### src/rtl/class_argmax_pkg.sv
// Shared types for the output-layer classifier (package nn_pkg).
// Optional score output is selected by CLASS_ARGMAX_SCORE_OUT_EN.
package nn_pkg;

    localparam int N_CLASSES_DEF = 10;
    localparam int SCORE_W_DEF   = 26;

    typedef logic signed [SCORE_W_DEF-1:0] score_t;

    typedef enum logic [1:0] {
        ARM,
        ACCUM,
        DONE
    } argmax_state_e;

endpackage

### src/rtl/class_argmax_if.sv
// Score-in / class-out handshake bundle for class_argmax.
// out_score exists only when CLASS_ARGMAX_SCORE_OUT_EN is defined.
interface class_argmax_if
    import nn_pkg::*;
#(
    parameter int SCORE_W = SCORE_W_DEF,
    parameter int IDX_W   = $clog2(N_CLASSES_DEF)
);

    logic                      clear;
    logic                      in_valid;
    logic                      in_ready;
    logic signed [SCORE_W-1:0] in_score;
    logic                      out_valid;
    logic                      out_ready;
    logic [IDX_W-1:0]          out_class;

`ifdef CLASS_ARGMAX_SCORE_OUT_EN
    logic signed [SCORE_W-1:0] out_score;

    modport master (
        output clear, in_valid, in_score, out_ready,
        input  in_ready, out_valid, out_class, out_score
    );

    modport slave (
        input  clear, in_valid, in_score, out_ready,
        output in_ready, out_valid, out_class, out_score
    );
`else
    modport master (
        output clear, in_valid, in_score, out_ready,
        input  in_ready, out_valid, out_class
    );

    modport slave (
        input  clear, in_valid, in_score, out_ready,
        output in_ready, out_valid, out_class
    );
`endif

endinterface

### src/rtl/class_argmax_score_max_cmp.sv
// Combinational running-max step: picks candidate or current best.
// Ties keep the current best, so the lower class index wins.
module score_max_cmp #(
    parameter int SCORE_W = 26,
    parameter int IDX_W   = 4
) (
    input  logic signed [SCORE_W-1:0] cand_score,
    input  logic [IDX_W-1:0]          cand_idx,
    input  logic signed [SCORE_W-1:0] best_score,
    input  logic [IDX_W-1:0]          best_idx,
    input  logic                      first,
    output logic signed [SCORE_W-1:0] next_score,
    output logic [IDX_W-1:0]          next_idx
);

    always_comb begin
        next_score = best_score;
        next_idx   = best_idx;
        if (first || (cand_score > best_score)) begin
            next_score = cand_score;
            next_idx   = cand_idx;
        end
    end

endmodule

### src/rtl/class_argmax.sv
// Argmax over N_CLASSES streamed neuron scores; holds the winning index until taken.
// Define CLASS_ARGMAX_SCORE_OUT_EN to also export the winning score.
import nn_pkg::*;

module class_argmax #(
    parameter int N_CLASSES = N_CLASSES_DEF,
    parameter int SCORE_W   = SCORE_W_DEF,
    parameter int IDX_W     = $clog2(N_CLASSES)
) (
    input logic           clk,
    input logic           GlobalReset,
    class_argmax_if.slave bus
);

    localparam logic [IDX_W-1:0] LAST_IDX = IDX_W'(N_CLASSES - 1);

    argmax_state_e             state;
    logic [IDX_W-1:0]          cnt;
    logic signed [SCORE_W-1:0] best_score;
    logic [IDX_W-1:0]          best_idx;
    logic                      in_ready_q;
    logic                      out_valid_q;
    logic [IDX_W-1:0]          out_class_q;
    logic signed [SCORE_W-1:0] next_score;
    logic [IDX_W-1:0]          next_idx;
    logic                      accept;

    // in_ready is only ever high in ACCUM, so it alone qualifies an accept
    assign accept = bus.in_valid && in_ready_q;

    score_max_cmp #(
        .SCORE_W (SCORE_W),
        .IDX_W   (IDX_W)
    ) u_cmp (
        .cand_score (bus.in_score),
        .cand_idx   (cnt),
        .best_score (best_score),
        .best_idx   (best_idx),
        .first      (cnt == '0),
        .next_score (next_score),
        .next_idx   (next_idx)
    );

`ifdef CLASS_ARGMAX_SCORE_OUT_EN
    logic signed [SCORE_W-1:0] out_score_q;
    assign bus.out_score = out_score_q;
`endif

    assign bus.in_ready  = in_ready_q;
    assign bus.out_valid = out_valid_q;
    assign bus.out_class = out_class_q;

    always_ff @(posedge clk or negedge GlobalReset) begin
        if (!GlobalReset) begin
            state       <= ARM;
            cnt         <= '0;
            best_score  <= '0;
            best_idx    <= '0;
            in_ready_q  <= 1'b0;
            out_valid_q <= 1'b0;
            out_class_q <= '0;
`ifdef CLASS_ARGMAX_SCORE_OUT_EN
            out_score_q <= '0;
`endif
        end else if (bus.clear) begin
            // flush wins over any same-cycle accept or output handshake
            state       <= ACCUM;
            cnt         <= '0;
            in_ready_q  <= 1'b1;
            out_valid_q <= 1'b0;
        end else begin
            case (state)
                ARM: begin
                    in_ready_q <= 1'b1;
                    state      <= ACCUM;
                end
                ACCUM: begin
                    if (accept) begin
                        best_score <= next_score;
                        best_idx   <= next_idx;
                        if (cnt == LAST_IDX) begin
                            out_class_q <= next_idx;
`ifdef CLASS_ARGMAX_SCORE_OUT_EN
                            out_score_q <= next_score;
`endif
                            out_valid_q <= 1'b1;
                            in_ready_q  <= 1'b0;
                            cnt         <= '0;
                            state       <= DONE;
                        end else begin
                            cnt <= cnt + 1'b1;
                        end
                    end
                end
                DONE: begin
                    if (out_valid_q && bus.out_ready) begin
                        out_valid_q <= 1'b0;
                        in_ready_q  <= 1'b1;
                        state       <= ACCUM;
                    end
                end
                default: begin
                    state <= ARM;
                end
            endcase
        end
    end

endmodule

### src/flat_wrapper.sv
// flat-port wrapper written by rule: the top's interface ports become plain ports
module class_argmax_flat 
#(
    parameter int N_CLASSES = N_CLASSES_DEF,
    parameter int SCORE_W   = SCORE_W_DEF,
    parameter int IDX_W     = $clog2(N_CLASSES)
)
  (clk, GlobalReset, bus_clear, bus_in_valid, bus_in_score, bus_out_ready, bus_in_ready, bus_out_valid, bus_out_class);
  class_argmax_if #(.SCORE_W(SCORE_W), .IDX_W(IDX_W)) bus_i ();
  input logic clk;
  input logic GlobalReset;
  input wire logic [$bits(bus_i.clear)-1:0] bus_clear;
  input wire logic [$bits(bus_i.in_valid)-1:0] bus_in_valid;
  input wire logic [$bits(bus_i.in_score)-1:0] bus_in_score;
  input wire logic [$bits(bus_i.out_ready)-1:0] bus_out_ready;
  output wire logic [$bits(bus_i.in_ready)-1:0] bus_in_ready;
  output wire logic [$bits(bus_i.out_valid)-1:0] bus_out_valid;
  output wire logic [$bits(bus_i.out_class)-1:0] bus_out_class;
  assign bus_i.clear = bus_clear;
  assign bus_i.in_valid = bus_in_valid;
  assign bus_i.in_score = bus_in_score;
  assign bus_i.out_ready = bus_out_ready;
  assign bus_in_ready = bus_i.in_ready;
  assign bus_out_valid = bus_i.out_valid;
  assign bus_out_class = bus_i.out_class;
  class_argmax #(.N_CLASSES(N_CLASSES), .SCORE_W(SCORE_W), .IDX_W(IDX_W)) u_core (.clk(clk), .GlobalReset(GlobalReset), .bus(bus_i));
endmodule
### config.mk
export PLATFORM = ihp-sg13g2
export DESIGN_NAME = class_argmax_flat
export DESIGN_NICKNAME = d
export VERILOG_FILES = /design/src/rtl/class_argmax_pkg.sv /design/src/rtl/class_argmax_if.sv /design/src/rtl/class_argmax_score_max_cmp.sv /design/src/rtl/class_argmax.sv /design/src/flat_wrapper.sv
export SDC_FILE = /design/constraint.sdc
export NUM_CORES = 1
export LEC_CHECK = 0
export BUFFER_PORTS_ARGS = -buffer_cell sg13g2_buf_2
export CELL_PAD_IN_SITES_DETAIL_PLACEMENT = 0
export CELL_PAD_IN_SITES_GLOBAL_PLACEMENT = 1
export CORE_ASPECT_RATIO = 0.9
export CORE_MARGIN = 25
export CORE_UTILIZATION = 30
export CTS_BUF_LIST = sg13g2_buf_8
export DETAILED_ROUTE_END_ITERATION = 8
export PLACE_DENSITY_LB_ADDON = 0.1
export SYNTH_ARGS = -nofsm -noshare
export SYNTH_HDL_FRONTEND = slang
export SYNTH_SLANG_ARGS = --single-unit
### constraint.sdc
create_clock -name clk -period 1.9 [get_ports clk]
set_clock_uncertainty 0.15 [all_clocks]
set_input_delay 0.285 -clock clk [delete_from_list [all_inputs] [get_ports clk]]
set_output_delay 0.285 -clock clk [all_outputs]
set_load 0.02 [all_outputs]
---- Word level (Yosys, flattened, before mapping) ----
Cells that the tools add are included.
operators by class
  add/subtract/negate cells ............... 1
  order comparisons ....................... 1
  eq/ne operators ......................... 6
  multiplexer cells ....................... 20
  bitwise operators ....................... 1
  reductions and logical operators ........ 16
operators with widths
  operator                                                                 count
  26-bit greater-than comparator                                           1
  4-bit 2-to-1 mux                                                         5
  4-bit AND reduction                                                      4
  3-bit by 2-bit inequality test with 1-bit output, second input constant  3
  1-bit 2-to-1 mux                                                         8
  2-bit 2-to-1 mux                                                         4
  2-bit case mux with 3 select lines                                       1
  3-bit AND reduction                                                      2
  4-bit by 1-bit adder with 4-bit output, second input constant            1
  4-bit equality test, second input constant                               1
  4-bit zero test                                                          1
  2-bit nonzero test                                                       2
  4-bit nonzero test                                                       1
  1-bit case mux with 3 select lines                                       1
  3-bit nonzero test                                                       1
  2-bit by 1-bit equality test with 1-bit output, second input constant    1
  2-bit equality test, second input constant                               1
  1-bit logical AND                                                        2
  2-bit zero test                                                          1
  1-bit case mux with 2 select lines                                       1
  2-bit AND reduction                                                      1
  1-bit logical OR                                                         1
  1-bit inverter                                                           1
storage, ports and cells
  flip-flop bits (word level) ............. 42
  input port bits ......................... 31
  output and inout port bits .............. 6
  logic and storage cells ................. 52

---- Longest topological paths before layout ----
Gate-level depths: netlist (run 1).
  depth after elaboration ................. 5
  gate-level depth with buffers ........... 9
  gate-level depth less buffers ........... 8

---- Modules after synthesis ----
Synthesis (run 1) repeated with hierarchy kept, for this count alone.
second synthesis, totals
  cells, all modules ...................... 284
  area total of the unflattened synthesis .. 5,005.7 µm²
modules (own cells, without submodules)
  module         instances  cells each  area each (µm²)
  class_argmax   1          124         3,111.7
  score_max_cmp  1          160         1,894.1

---- Least setup slack after synthesis (run 1) ----
OpenSTA, ideal clock, no wires.
  kind .................................... input -> register
  start point ............................. in bus_in_score[24]
  end point ............................... reg u_core.best_idx[1]
  setup time .............................. 0.122 ns
  arrival ................................. 1.424 ns
  required time ........................... 1.628 ns
  setup slack ............................. 0.204 ns
  stages on the path ...................... 9
  path through ............................ xnor2_1 > nand3_1 > or4_1 > nor4_1 > o21ai_1 > nand4_1 > nor2b_2 > buf_8 > mux2_1
on the way
  word-level cells in the longest chain between the ends .. 3
ends and longest elaborated chain
  what                            line                              source
  start: declaration              flat_wrapper.sv:14                input wire logic [$bits(bus_i.in_score)-1:0] bus_in_score;
  26-bit greater-than comparator  class_argmax_score_max_cmp.sv:19  if (first || (cand_score > best_score)) begin
  1-bit logical OR                class_argmax_score_max_cmp.sv:19
  4-bit 2-to-1 mux                class_argmax_score_max_cmp.sv:19
  end signal: assignment          class_argmax.sv:80                best_idx <= next_idx;
  end: declaration                class_argmax.sv:20                logic [IDX_W-1:0] best_idx;
No other way between the ends.
A chain may end at the register's enable or synchronous reset.

---- Final worst setup path (run 1) ----
  start point ............................. reg u_core.best_score[24]
  end point ............................... reg u_core.best_score[21]
on the way
  word-level cells in the longest chain between the ends .. 3
ends and longest elaborated chain
  what                            line                              source
  start: declaration              class_argmax.sv:19                logic signed [SCORE_W-1:0] best_score;
  start signal: assignment        class_argmax.sv:79                best_score <= next_score;
  26-bit greater-than comparator  class_argmax_score_max_cmp.sv:19
  1-bit logical OR                class_argmax_score_max_cmp.sv:19
  4-bit AND reduction (no line)   -
No other way between the ends.

==> impl_metrics.tcl, run 1 <==
set metrics [dict create \
    status "finished, final reports clean" \
    critPathRequiredTime_ps 1810 \
    tightest_slew_ps 222 \
    ctsHoldBuffers 0 \
    grt_max_degree 9 \
    drive_gt1_share_pct 18.2 \
    grt_pass1_wl_um 13200 \
    taps 0 \
    yosysWarnings 1 \
    maxSlewViolCount 0 \
    io_buffer_count 36 \
    syn_area_per_cell_sq_um 17.2 \
    ant_nets 0 \
    worst_setup_path_end_kind "flip-flop" \
    start_kind "flip-flop" \
    place_inst 310 \
    yosysUniqueCellTypes 28 \
    crit_fanout 7 \
    setup_ws_ps 151 \
    slowest_delay_ps 260 \
    path_class "reg2reg" \
    area_delta_synth_final_pct 18.1 \
    drt_iter0_drc 98 \
    clockRootBuffer "buf_8" \
    antenna_found_initial 0 \
    grt_pass1_vias 2130 \
    place.gp.congestion 0.479 \
    cp.arrival_ps 1650 \
    finalSetupViolCount 0 \
    max-vdd-ir-drop_uv 11700 \
    grt.overflow.total 0 \
    tritoncts "built" \
    period_needed_ps 1750 \
    routed_wl_um 8250 \
    cts_buffers 9 \
    coreArea_sq_um 13800 \
    fin_crit_sh_pct 92.0 \
    crit_family "simple AND/OR/NAND/NOR gates" \
    io_pins 37 \
    fin_cells 330 \
    slew_headroom_pct 91.1 \
    netlist_area_sq_um 4330 \
    cts.sink_count 42 \
    rsz0062_at_grt "no" \
    fmax_ghz 0.572 \
    place_ws_ps -59.1 \
    dr_total_vias 1933 \
    synthesis.nets 283 \
    total_power_mw 2.56 \
    htreeDepth 3 \
    diodes 0 \
    dieArea_sq_um 29000 \
    die_h_um 164 \
    cap_violations 0 \
    rows 29 \
    finalNetCount 357 \
    hold_class "reg2reg" \
    dpl_cell_area_sq_um 4790 \
    drv_fanout 0 \
    clk_path_buf_depth 2 \
    post-dp-hpwl_um 6590 \
    path_clk_slew_ps 30 \
    critical_path_buf_inv_count 2 \
    finalSetupTns_ps 0 \
    stdcell_area_sq_um 5110 \
    finish.utilization_pct 37.1 \
    drt_first_pass_iters 4 \
    synthCells 252 \
    synth_seq_area_share_pct 47.5 \
    final_hold_viol_count 0 \
    leakage_nw 563 \
    start_util_pct 31.4 \
    path_cells "xnor2_1, nand3_1, or4_1, nor4_2, o21ai_1, nand4_1, nor2b_2, buf_1, buf_8, mux2_1" \
    power_density_nw_per_um2 501 \
    drc 0 \
    viasPerCell 5.86 \
    clkLatencyLatePin_ps 180 \
    routedWlPerCell_um 25.0 \
    track_usage_pct 4.09 \
    hold_slack_ps 144 \
    die_w_um 177 \
    crit_slowest_cell "or4_1" \
    ys_ff_latch 42 \
]
[path summary, 6_finish.rpt]
kind | startpoint | end | slack [ps] | cells past startpoint
max | u_core.best_score[24] | u_core.best_score[21] | 150 | 10
min | u_core.bus.out_class[1] | u_core.bus.out_class[1] | 140 | 2
max reg2reg | u_core.best_score[24] | u_core.best_score[21] | 150 | 10
min reg2reg | u_core.bus.out_class[1] | u_core.bus.out_class[1] | 140 | 2
max in group asynchronous | GlobalReset | u_core.best_score[8] | 950 | 3
min in group asynchronous | GlobalReset | u_core.bus.out_valid | 170 | 1
[synthesized netlist by cell type]
library cell   n  area share [%]
xnor2_1        5             1.7
nor2b_1       19             4.0
buf_8          3             1.6
dfrbpq_1      42              48
nor2b_2        2            0.59
a21o_1         3            0.88
a21oi_1       10             2.1
xor2_1         6             2.0
or4_1          2            0.67
o21ai_1       18             3.8
a22oi_1        1            0.25
a221oi_1       9             3.0
and2_1         4            0.84
and4_2         1            0.38
nand2b_1      22             4.6
or4_2          1            0.38
inv_1         20             2.5
nand4_1        5             1.3
mux2_1        27              11
nor3_2         1            0.38
or2_1          4            0.84
nor2_1        12             2.0
nor4_1         3            0.75
nand2_1        7             1.2
nor4_2         1            0.50
nor3_1        10             2.1
buf_1          1            0.17
nand3_1       13             2.7
[worst register-to-register path, stage by stage (launching register included)]
cell      delay [ps]
dfrbpq_1         200
xnor2_1          100
nand3_1          110
or4_1            260
nor4_2           140
o21ai_1           90
nand4_1           70
nor2b_2          140
buf_1            110
buf_8             90
mux2_1           160
[final cells by class]
| type | instances | area, sq um |
|---|---|---|
| fillers | 900 | 8670 |
| flip-flops and latches | 42 | 2060 |
| repair buffers | 67 | 604 |
| clock buffers | 9 | 212 |
| multi-input cells | 186 | 2100 |
| inverters | 20 | 109 |
| clock inverters | 6 | 32.7 |
[sequential cells by signal, indices dropped and copies added (netlist names)]
name and cells:
u_core.cnt 4, u_core.state 2, u_core.best_idx 4, u_core.bus.in_ready 1
u_core.bus.out_class 4, u_core.best_score 26, u_core.bus.out_valid 1
[power breakdown]
group	switching (mW)	internal (mW)
Clock	0.251	0.358
Combinational	0.205	0.265
Sequential	0.0860	1.40
[logic make-up after synthesis]
logic type	count (synthesis)	synth area share (%)
AND/OR/NAND/NOR	107	23.2
multiplexers	27	11.3
XOR/XNOR	11	3.69
AO/OA/AOI/OAI	41	10.0
flip-flops	42	47.5
buffers and inverters	24	4.32
[routing by layer]
metal / wire (um) / track usage, %
Metal2: 4530 / 9.97
Metal3: 3700 / 6.75
Metal4: 22 / 0
Metal5: 0 / 0
[timing repair]
item	4_1_cts	5_1_grt
setup endpoints to repair	0	26
setup buffers	0	5
hold endpoints to repair	0	0
resized for setup	0	5
[cell usage in the layout, fill, tap and decap left out, drive strengths merged]
master,n
a21oi,10
nor2b,21
xor2,6
or4,3
a221oi,9
nand2b,22
buf,76
nand4,5
o21ai,18
nand2,7
mux2,27
xnor2,5
or2,4
nor4,4
and2,4
inv,26
nor3,11
nor2,12
dfrbpq,42
and4,1
a22oi,1
a21o,3
nand3,13
(Power assumes the default switching activity.)
==> run 2, diff against run 1 <==
--- a/config.mk
+++ b/config.mk
@@ -14,6 +14,7 @@
 export CTS_BUF_LIST = sg13g2_buf_8
 export DETAILED_ROUTE_END_ITERATION = 8
 export PLACE_DENSITY_LB_ADDON = 0.1
+export SETUP_SLACK_MARGIN = 0.5
 export SYNTH_ARGS = -nofsm -noshare
 export SYNTH_HDL_FRONTEND = slang
 export SYNTH_SLANG_ARGS = --single-unit
==> run 2 against run 1 <==
  * Sequential share of layout area down 1.7 points
  * Clock power down 0.8%
  * Non-clock buffer count up 10
  * Sequential cell count unchanged
  * Clock-buffer cell count unchanged
  * Worst setup slack better by 21 ps
  * Wire length up 1.2%
  * Die area unchanged
  * Power up 2.8%
  * Critical endpoint is now u_core.best_score[19]
==> impl_metrics.tcl, run 2 (synthesized netlist as in run 1, its figures left out) <==
set metrics [dict create \
    period_needed_ps 1730 \
    die_w_um 177 \
    area_delta_synth_final_pct 23.7 \
    critPathRequiredTime_ps 1810 \
    grt_pass1_vias 2142 \
    routedWlPerCell_um 24.6 \
    leakage_nw 557 \
    metal2_length_um 4490 \
    cap_violations 0 \
    diodes 0 \
    path_cells "buf_2, xnor2_1, nand3_1, or4_1, nor4_2, o21ai_1, nand4_1, nor2b_2, buf_2, buf_8, mux2_1" \
    hold_slack_ps 142 \
    finish.utilization_pct 38.9 \
    setup_ws_ps 173 \
    max-vdd-ir-drop_uv 9920 \
    cts.sink_count 42 \
    power_density_nw_per_um2 492 \
    r2r-end "u_core.best_score[19]" \
    routed_wl_um 8350 \
    dr_total_vias 1935 \
    ctsHoldBuffers 0 \
    clk_path_buf_depth 2 \
    route.metal4.wl_um 13 \
    fillers 886 \
    hold_class "reg2reg" \
    post-dp-hpwl_um 6370 \
    drt_first_pass_iters 4 \
    crit_fanout 8 \
    crit_path_start "bus_in_score[24]" \
    dieArea_sq_um 29000 \
    htreeDepth 3 \
    final_hold_viol_count 0 \
    track_usage_pct 4.22 \
    mostFrequentLayoutCells "buf_2, dfrbpq_1, buf_1, mux2_1, inv_1" \
    grt.overflow.total 0 \
    cts_buffers 9 \
    coreArea_sq_um 13800 \
    rsz0062_at_grt "yes" \
    tritoncts "built" \
    hold_path_end "u_core.bus.out_class[1]" \
    cp.arrival_ps 1630 \
    start_util_pct 31.4 \
    die_h_um 164 \
    taps 0 \
    clockRootBuffer "buf_8" \
    drc 0 \
    finalSetupTns_ps 0 \
    fin_crit_sh_pct 90.9 \
    path_clk_slew_ps 30 \
    dr_wl_metal3_um 3850 \
    finalNetCount 367 \
    rrSetupSlack_ps 180 \
    io_pins 37 \
    viasPerCell 5.69 \
    finalSetupViolCount 0 \
    whs_path_depth 2 \
    largest_register "u_core.best_score" \
    worstRegToRegCells 10 \
    place.gp.congestion 0.479 \
    ff_latch_area_sq_um 2070 \
    crit_slowest_cell "or4_1" \
    r2r-start "u_core.best_score[24]" \
    maxSlewViolCount 0 \
    drive_gt1_share_pct 22.1 \
    grt_pass1_wl_um 13600 \
    rows 29 \
    place_ws_ps -36.4 \
    slew_headroom_pct 90.7 \
    hold_start "u_core.bus.out_class[1]" \
    slowest_delay_ps 260 \
    ant_nets 0 \
    drt_iter0_drc 106 \
    drv_fanout 0 \
    total_power_mw 2.63 \
    worst_setup_path_end_kind "flip-flop" \
    worst_path_most_repeated_cell "buf_2" \
    multi_input_area_sq_um 2140 \
    tightest_slew_ps 234 \
    clkLatencyLatePin_ps 170 \
    antenna_found_initial 0 \
    fmax_ghz 0.579 \
    path_class "in2reg" \
    largest_reg_flops 26 \
    start_kind "input port" \
    io_buffer_count 36 \
    grt_max_degree 9 \
    status "finished, final reports clean" \
    layout_commonest_cell "buf_2" \
]
run 2: changes by cell type in the layout (fill, tap and decap cells not counted), moves of 3 or more:
| cell | delta |
|---|---|
| dfrbpq_1 | -4 |
| buf_1 | +5 |
| dfrbpq_2 | +4 |
| buf_8 | +3 |
run 2: through the flow:
| stage | cell area [sq um] | std cells |
|---|---|---|
| after floorplan | 4330 | 252 |
| after global placement | 4780 | 303 |
| after detailed placement | 4780 | 303 |
| after CTS | 5260 | 334 |
| after global routing | 5360 | 340 |
| final | 5360 | 340 |
run 2: power breakdown:
group	internal (mW)	switching [mW]	total, mW
clock network	0.357	0.246	0.604
registers	1.40	0.0807	1.48
logic	0.317	0.231	0.548
run 2: final cells by class:
cell class,instances,area share (%)
Multi-Input combinational cell,186,39.9
Sequential cell,42,38.6
Clock buffer,9,3.96
Inverter,20,2.03
Timing Repair Buffer,77,14.9
Clock inverter,6,0.610
run 2: metal layers:
layer / vias to the layer above / GRT usage, % / part of all wire [%]
Metal1: 1088 / - / -
Metal5: - / 0 / 0
Metal4: 0 / 0 / 0.16
Metal2: 837 / 10.1 / 54
Metal3: 10 / 7.10 / 46
run 2: how the worst max path moves through the flow:
stage	cells past startpoint	endpoint	slack, ps
CTS	10	u_core.best_score[4]	170
global placement	11	u_core.best_score[15]	-10
floorplan	9	u_core.best_idx[1]	260
detailed placement	11	u_core.best_score[13]	-40
finish	11	u_core.best_score[19]	170
global route	10	u_core.best_score[18]	30
run 2: worst max-delay path: cells and delay by family:
family                 cells  cell delay, ps
AO/OA/AOI/OAI              1             100
XOR/XNOR                   1              90
multiplexers               1             150
buffers and inverters      3             280
AND/OR/NAND/NOR            5             740
run 2: timing repair:
action / in CTS / in global routing
setup endpoints to repair: 34 / 34
gates resized for setup: 14 / 7
setup buffers: 16 / 6
pin swaps: 13 / 10
==> run 3, diff against run 2 <==
==> constraint.sdc (replaced) <==
create_clock -name clk -period 1.9 [get_ports clk]
set_clock_uncertainty 0.15 [all_clocks]
set_input_delay 0.475 -clock clk [delete_from_list [all_inputs] [get_ports clk]]
set_output_delay 0.475 -clock clk [all_outputs]
set_load 0.02 [all_outputs]
==> run 3 against run 2 <==
  * Combinational power grew 15%
  * Global-route usage grew 0.23 points
  * Cell count grew 11%
  * Maximum frequency shrank 5.7%
  * Sequential power is essentially flat
  * Register-to-register slack is essentially flat
  * Design area grew 9.8%
  * Largest cell class unchanged
==> impl_metrics.tcl, run 3 (synthesized netlist as in run 1, its figures left out) <==
set metrics [dict create \
    taps 0 \
    r2r-start "u_core.best_score[0]" \
    critPathRequiredTime_ps 1800 \
    diodes 0 \
    largest_register "u_core.best_score" \
    tightest_slew_ps 233 \
    cts_buffers 9 \
    fmax_ghz 0.546 \
    ant_nets 0 \
    dpl_cell_area_sq_um 5140 \
    grt_pass1_wl_um 14300 \
    post-dp-hpwl_um 6710 \
    mostFrequentLayoutCells "buf_1, dfrbpq_1, buf_2, mux2_1, inv_1" \
    busiest_layer "Metal2" \
    status "finished, final reports clean" \
    drv_fanout 0 \
    worst_setup_path_end_kind "flip-flop" \
    grt_use_metal2_pct 10.5 \
    largest_reg_flops 26 \
    slowest_delay_ps 190 \
    maxSlewViolCount 0 \
    total_power_mw 2.72 \
    routed_wl_um 8820 \
    setup_ws_ps 69.0 \
    die_h_um 164 \
    track_usage_pct 4.45 \
    crit_fanout 3 \
    area_delta_synth_final_pct 35.7 \
    grt_pass1_vias 2307 \
    fin_cells 378 \
    start_kind "input port" \
    finalNetCount 405 \
    power_density_nw_per_um2 463 \
    use_metal4_pct 0 \
    worstRegToRegCells 12 \
    grt_max_degree 9 \
    critical_path_buf_inv_count 5 \
    cp-endpoint "u_core.best_idx[2]" \
    finish.utilization_pct 42.6 \
    grt.overflow.total 0 \
    place.gp.congestion 0.477 \
    fin_crit_sh_pct 96.4 \
    clockRootBuffer "buf_8" \
    dieArea_sq_um 29000 \
    clkLatencyLatePin_ps 180 \
    routedWlPerCell_um 23.3 \
    leakage_nw 532 \
    place_inst 350 \
    dr_total_vias 2079 \
    rows 29 \
    tritoncts "built" \
    r2r-end "u_core.best_idx[2]" \
    drc 0 \
    antenna_found_initial 0 \
    final_hold_viol_count 0 \
    htreeDepth 3 \
    drt_iter0_drc 96 \
    drive_gt1_share_pct 21.4 \
    hold_class "reg2reg" \
    finalSetupViolCount 0 \
    clk_path_buf_depth 2 \
    path_cells "buf_16, nor2b_2, buf_1, o21ai_1, a221oi_1, nor3_2, o21ai_1, nand4_1, nor2b_2, buf_2, buf_8, buf_8, o21ai_1" \
    viasPerCell 5.50 \
    period_needed_ps 1830 \
    rrSetupSlack_ps 170 \
    stdcell_area_sq_um 5880 \
    rsz0062_at_grt "yes" \
    ctsHoldBuffers 0 \
    coreArea_sq_um 13800 \
    io_buffer_count 36 \
    crit_family "compound AO/OA/AOI/OAI gates" \
    hold_slack_ps 146 \
    die_w_um 177 \
    path_depth 13 \
    cp.arrival_ps 1730 \
    path_class "in2reg" \
    slew_headroom_pct 90.7 \
    path_clk_slew_ps 30 \
    grt_util_metal3_pct 7.58 \
    worst_path_most_repeated_cell "o21ai_1" \
    finalSetupTns_ps 0 \
    start_util_pct 31.4 \
    crit_path_start "bus_in_score[0]" \
    place_ws_ps -210 \
    cts.sink_count 42 \
    max-vdd-ir-drop_uv 6890 \
    drt_first_pass_iters 4 \
    layout_commonest_cell "buf_1" \
    crit_slowest_cell "a221oi_1" \
    cap_violations 0 \
    io_pins 37 \
]
==> run 3: cell count changes in the layout (fill, tap and decap cells not counted), moves of 3 or more <==
cell,delta
a21oi_2,+3
a21oi_1,-3
buf_2,-6
buf_1,+34
nor3_2,+3
nor3_1,-3
buf_8,+4
buf_16,+4
dfrbpq_1,+5
dfrbpq_2,-5
==> run 3: power by group <==
part           internal, mW  switching [mW]
Sequential             1.40          0.0870
Combinational         0.385           0.244
Clock                 0.357           0.253
Total                  2.14           0.584
==> run 3: layout make-up <==
type	count	area [sq um]
Clock buffer	9	212
Clock inverter	6	32.7
Fill cell	853	7910
Inverter	20	109
Multi-Input combinational cell	186	2170
Sequential cell	42	2060
Timing Repair Buffer	115	1290
==> run 3: how the worst min path moves through the flow <==
stage | from | endpoint | cells past startpoint
finish | u_core.bus.out_class[2] | u_core.bus.out_class[2] | 2
global route | u_core.best_idx[2] | u_core.best_idx[2] | 2
CTS | u_core.best_idx[3] | u_core.best_idx[3] | 2
detailed placement | u_core.best_idx[2] | u_core.bus.out_class[2] | 2
global placement | u_core.best_idx[2] | u_core.best_idx[2] | 2
floorplan | u_core.best_idx[1] | u_core.bus.out_class[1] | 2
==> run 3: routing by layer <==
metal   vias to the layer above  wire, um
Metal2                      891      4540
Metal1                     1170         -
Metal5                        -         0
Metal4                        0        91
Metal3                       18      4190
==> run 3: timing repair <==
action                                  in CTS  in global routing
endpoints found under the setup margin      34                 34
gates resized for setup                     11                 24
setup buffers                                9                  4
gates cloned                                 0                  0
pin swaps                                    9                 22
==> run 3: tightest hold or removal path: cells and delay by family, from the launching register on <==
family	cells	cell delay, ps
flip-flops	1	180
AO/OA/AOI/OAI	1	40
AND/OR/NAND/NOR	1	40
